`src/rtl/sec_demux_pkg.sv`:
```
// Shared definitions for the two-domain demultiplexing queue: domain labels
// and the occupancy-count width helper.
package sec_demux_pkg;

  localparam logic DOMAIN_L0 = 1'b0;
  localparam logic DOMAIN_L1 = 1'b1;

  // Occupancy must represent 0..depth inclusive.
  function automatic int cnt_width(input int depth);
    return $clog2(depth) + 1;
  endfunction

endpackage

```
`src/rtl/sec_queue.sv`:
```
// Single-domain FIFO with masked output and optional freed-entry scrubbing.
// Optional feature macro: SEC_DEMUX_SCRUB_EN.
module sec_queue
  import sec_demux_pkg::*;
#(
  parameter int p_nbits = 32,
  parameter int p_depth = 2
) (
  input  logic                          clk,
  input  logic                          reset,
  input  logic                          enq_val,
  output logic                          enq_rdy,
  input  logic [p_nbits-1:0]            enq_msg,
  output logic                          deq_val,
  input  logic                          deq_rdy,
  output logic [p_nbits-1:0]            deq_msg,
  output logic [cnt_width(p_depth)-1:0] cnt
);

  localparam int AW = $clog2(p_depth);
  localparam int CW = cnt_width(p_depth);

  logic [p_nbits-1:0] mem [p_depth];
  logic [AW-1:0]      wptr;
  logic [AW-1:0]      rptr;
  logic [CW-1:0]      cnt_q;
  logic               full;
  logic               empty;
  logic               enq;
  logic               deq;

  always_comb begin
    full    = (cnt_q == CW'(p_depth));
    empty   = (cnt_q == '0);
    enq_rdy = ~full;
    deq_val = ~empty;
    enq     = enq_val & ~full;
    deq     = deq_val & deq_rdy;
    deq_msg = deq_val ? mem[rptr] : '0;
    cnt     = cnt_q;
  end

  always_ff @(posedge clk or negedge reset) begin
    if (!reset) begin
      wptr  <= '0;
      rptr  <= '0;
      cnt_q <= '0;
      for (int unsigned i = 0; i < p_depth; i++) begin
        mem[i] <= '0;
      end
    end else begin
`ifdef SEC_DEMUX_SCRUB_EN
      // Head and tail differ whenever both fire, so scrub and write never collide.
      if (deq) mem[rptr] <= '0;
`endif
      if (enq) begin
        mem[wptr] <= enq_msg;
        wptr      <= wptr + 1'b1;
      end
      if (deq) rptr <= rptr + 1'b1;
      if (enq && !deq)      cnt_q <= cnt_q + 1'b1;
      else if (deq && !enq) cnt_q <= cnt_q - 1'b1;
    end
  end

endmodule

```
`src/rtl/sec_demux2_queue.sv`:
```
// Steers a sel-tagged valid/ready stream into per-domain queues L0 and L1.
// Optional feature macro: SEC_DEMUX_SCRUB_EN (scrub freed queue entries).
module sec_demux2_queue
  import sec_demux_pkg::*;
#(
  parameter int p_nbits = 32,
  parameter int p_depth = 2
) (
  input  logic                          clk,
  input  logic                          reset,
  input  logic                          in_val,
  output logic                          in_rdy,
  input  logic [p_nbits-1:0]            in_msg,
  input  logic                          sel,
  output logic                          out0_val,
  input  logic                          out0_rdy,
  output logic [p_nbits-1:0]            out0_msg,
  output logic                          out1_val,
  input  logic                          out1_rdy,
  output logic [p_nbits-1:0]            out1_msg,
  output logic [cnt_width(p_depth)-1:0] cnt0,
  output logic [cnt_width(p_depth)-1:0] cnt1
);

  logic rdy0;
  logic rdy1;
  logic enq0;
  logic enq1;

  always_comb begin
    in_rdy = (sel == DOMAIN_L1) ? rdy1 : rdy0;
    enq0   = in_val & in_rdy & (sel == DOMAIN_L0);
    enq1   = in_val & in_rdy & (sel == DOMAIN_L1);
  end

  sec_queue #(.p_nbits(p_nbits), .p_depth(p_depth)) u_q0 (
    .clk     (clk),
    .reset   (reset),
    .enq_val (enq0),
    .enq_rdy (rdy0),
    .enq_msg (in_msg),
    .deq_val (out0_val),
    .deq_rdy (out0_rdy),
    .deq_msg (out0_msg),
    .cnt     (cnt0)
  );

  sec_queue #(.p_nbits(p_nbits), .p_depth(p_depth)) u_q1 (
    .clk     (clk),
    .reset   (reset),
    .enq_val (enq1),
    .enq_rdy (rdy1),
    .enq_msg (in_msg),
    .deq_val (out1_val),
    .deq_rdy (out1_rdy),
    .deq_msg (out1_msg),
    .cnt     (cnt1)
  );

endmodule

```
`config.mk`:
```
export PLATFORM = asap7
export DESIGN_NAME = sec_demux2_queue
export DESIGN_NICKNAME = d
export VERILOG_FILES = /design/src/rtl/sec_demux_pkg.sv /design/src/rtl/sec_queue.sv /design/src/rtl/sec_demux2_queue.sv
export SDC_FILE = /design/constraint.sdc
export NUM_CORES = 1
export LEC_CHECK = 0
export ABC_AREA = 1
export BUFFER_PORTS_ARGS = -buffer_cell BUFx2_ASAP7_75t_R
export CORE_MARGIN = 1.5
export CORE_UTILIZATION = 59
export CORNER = WC
export DETAILED_ROUTE_END_ITERATION = 10
export PLACE_DENSITY = 0.85
export SYNTH_ARGS = -nofsm -noshare
export SYNTH_HDL_FRONTEND = slang
export SYNTH_SLANG_ARGS = --single-unit
```
`constraint.sdc`:
```
# times in ps, capacitances in fF
create_clock -name clk -period 577 [get_ports clk]
set_input_delay 28.85 -clock clk [delete_from_list [all_inputs] [get_ports clk]]
set_output_delay 28.85 -clock clk [all_outputs]
set_load 5 [all_outputs]
```
==> impl_metrics.csv <==
group,metric,value,unit
worst_setup_path,r2r-start,"u_q1.cnt[0]",
die,die_w,16.59,um
global_routing,grt_pass1_wl,3.555,mm
sta,post-route-period-util,96.21,%
global_routing,grt-busiest-layer,"M2",
worst_setup_path,crit_top_cell,"OA21x2",
worst_setup_path,crit_arrival,526,ps
layout,num-nets-final,1130,
layout,fin_area,133.9,um2
cts,cts.clk_slew.worst_paths,22,ps
power,finalPower,1.489,mW
cts,cts_made_buffers,17,
global_routing,gr-usage-all-layers,9.854,%
place,globalplace.congestion,0.5287,
worst_setup_path,regToRegSetupSlack,82,ps
route,wirelength,2.180,mm
power,p_leak,1258,nW
sta,fin_tns_setup,0,ps
cts,cts_root_buf,"BUFx4",
yosys,synth.avg_cell_area,0.1401,um2
worst_setup_path,critPathKind,"reg2out",
layout,num_antenna_cells,0,
cts,h-tree-depth,4,
route,drc_errors,0,
global_routing,use_m2,21.83,%
die,die_area,275.3,um2
global_routing,overflow,0,
worst_setup_path,cp-startpoint,"u_q1.cnt[1]",
worst_setup_path,reg2reg_to,"u_q1.mem[35]",
global_routing,use_m3,20.57,%
place,dp_slack,87.45,ps
die,die_h,16.59,um
run,drv_cap,0,
yosys,yosys.area.top_type,"DFFASRHQNx1",
route,m3_length,1.135,mm
cts,clock_sinks,136,
worst_setup_path,crit_cells,5,
layout,stdcell_count,1203,
die,core_area,179.3,um2
route,num_vias,7551,
die,start_util,60.79,%
sta,fin_crit,555.1,ps
route,wl_m2,721,um
sta,rsz0062_at_grt,"false",
power,p_per_area,11120,nW/um2
status,outcome,"completed",
layout,area_growth,22.80,%
global_routing,m4_usage,2.914,%
sta,finalSetupViolCount,0,
worst_setup_path,slowest_stage,"DFFASRHQNx1",
route,drt-initial-drc-count,173,
global_routing,grt_max_degree,78,
worst_setup_path,reg2regPathDepth,8,
sta,slew_violations,0,
worst_setup_path,path_buf_inv,2,
worst_setup_path,critPathMaxFanout,34,
sta,finClkSkew,7.177,ps
worst_setup_path,cp_top_family,"flip-flops",
sta,max-slew-margin-rel,31.95,%
route,viasPerCell,6.277,
yosys,ys_ff_latch,136,
hold_path,min_from,"sel",
yosys,synth_top_area_share,47.29,%
power,irDropWorstVdd,3.343,mV
place,place_area,122.3,um2
hold_path,hold_class,"in2reg",
yosys,synthCells,778,
cts,clock_path_buffers,2,
yosys,synth.cell_area,109.0,um2
yosys,synth_seq_area_share,47.29,%
route,dr_wl_m4,255,um
yosys,yosysUniqueCellTypes,20,
worst_setup_path,critPathMaxStageDelay,133,ps
sta,worst_pin_slew,217.7,ps
route,ant_nets,0,
cts,cts_tree,"built",
layout,layout-drive-gt1-share,35.48,%
worst_setup_path,path_cells,"NAND2x1 > BUFx3 > OA21x2 > OA21x2 > BUFx2",
die,rows,49,
sta,hold_viol,0,
place,dpl.hpwl,1.416,mm
yosys,ys_warn_count,1,
cts,clock_latency,122,ps
layout,final_core_util,74.66,%
die,io_pins,109,
place,dp_cells,1090,
route,drt_pre_antenna_iters,3,
sta,fmax,1.801,GHz
worst_setup_path,worstPathRequired,548,ps
worst_setup_path,critPathLaunchType,"register",
sta,timing.hold.ws,4.083,ps
route,wl_per_cell,1.812,um
global_routing,grt_pass1_vias,7117,
hold_path,hold_path_depth,6,
yosys,synth_area_leaders,"DFFASRHQNx1, OAI21x1, OA21x2",
hold_path,hold_path_end,"u_q1.cnt[1]",
sta,fin_ws,21.86,ps
place,io_buffers,108,
worst_setup_path,cp-end-kind,"output port",
## logic make-up (layout without fill, tap and decap cells)
logic type | after synthesis | count (layout) | share of synthesized area, %
xor gates and xnor gates | 6 | 6 | 0.8827
AOI/OAI and AO/OA | 268 | 268 | 26.94
other | 1 | 136 | 0.04012
and+or+nand+nor | 150 | 150 | 13.11
buffers and inverters | 217 | 409 | 11.74
DFF | 136 | 136 | 47.29
## power by group
part           switching, mW  internal (mW)  leakage [nW]
combinational          0.502          0.354           835
sequential            0.0378          0.364           311
clock                 0.0867          0.144           112
## how the worst max path moves through the flow
stage	endpoint	slack, ps
finish	out1_msg[20]	22
global placement	u_q1.mem[37]	99
detailed placement	u_q1.mem[36]	87
floorplan	u_q0.mem[35]	142
CTS	out1_msg[20]	12
global route	out1_msg[20]	1
## state kept, by name (all words and copies together), names as in the netlist
name,cells
u_q0.wptr,1
u_q0.cnt,2
u_q1.mem,64
u_q1.cnt,2
u_q0.rptr,1
u_q1.wptr,1
u_q0.mem,64
u_q1.rptr,1
## tightest hold or removal path: stages
cell,delay [ps]
BUFx2,23
BUFx2,32
OAI21x1,25
OAI21x1,19
OAI21x1,11
OAI21x1,10
## layout make-up
type                    instances  area [um2]
fillers                       938       45.45
repair buffers                204       15.63
tie cells                     136       5.949
clock buffers                  25       4.972
flip-flops and latches        136       51.55
clock inverters                 7      0.5832
well taps                      98       2.858
inverters                     173       7.713
multi-input cells             424       44.61
## layer usage
layer	up-vias	share of wire, %
M2	4085	33
M5	0	3.1
M1	2891	-
M3	493	52
M6	0	0
M4	82	12
M7	-	0
## Yosys cell counts
| master | count |
|---|---|
| NAND3x1 | 3 |
| AO21x1 | 1 |
| INVx8 | 1 |
| BUFx6f | 7 |
| BUFx3 | 6 |
| NAND2x1 | 125 |
| OA21x2 | 128 |
| TIEHIx1 | 1 |
| BUFx12f | 7 |
| AOI21x1 | 3 |
| XOR2x2 | 6 |
| BUFx2 | 24 |
| DFFASRHQNx1 | 136 |
| NAND2x2 | 14 |
| NOR2x2 | 1 |
| OAI21x1 | 136 |
| INVx1 | 172 |
| NOR2x1 | 2 |
| NOR3x1 | 1 |
| AND2x2 | 4 |
## layout by cell type, fill, tap and decap left out, types with 2 or more instances in the layout
cell type and instances:
BUFx2 190, INVx1 170, OAI21x1 136, DFFASRHQNx1 136, TIEHIx1 136, OA21x2 128, NAND2x1 125, BUFx10 23
NAND2x2 14, BUFx6f 7, XOR2x2 6, INVx3 5, AND2x2 4, BUFx3 4, AOI21x1 3, NAND3x1 3
NOR2x1 2, INVx5 2, BUFx8 2, BUFx5 2
## timing repair
| item | CTS | global route |
|---|---|---|
| hold buffers | 80 | 0 |
| gates cloned | 0 | 0 |
| setup buffers | 1 | 0 |
| hold endpoints to repair | 212 | 0 |
| setup endpoints to repair | 1 | 31 |
Power figures use the tool's default switching activity.
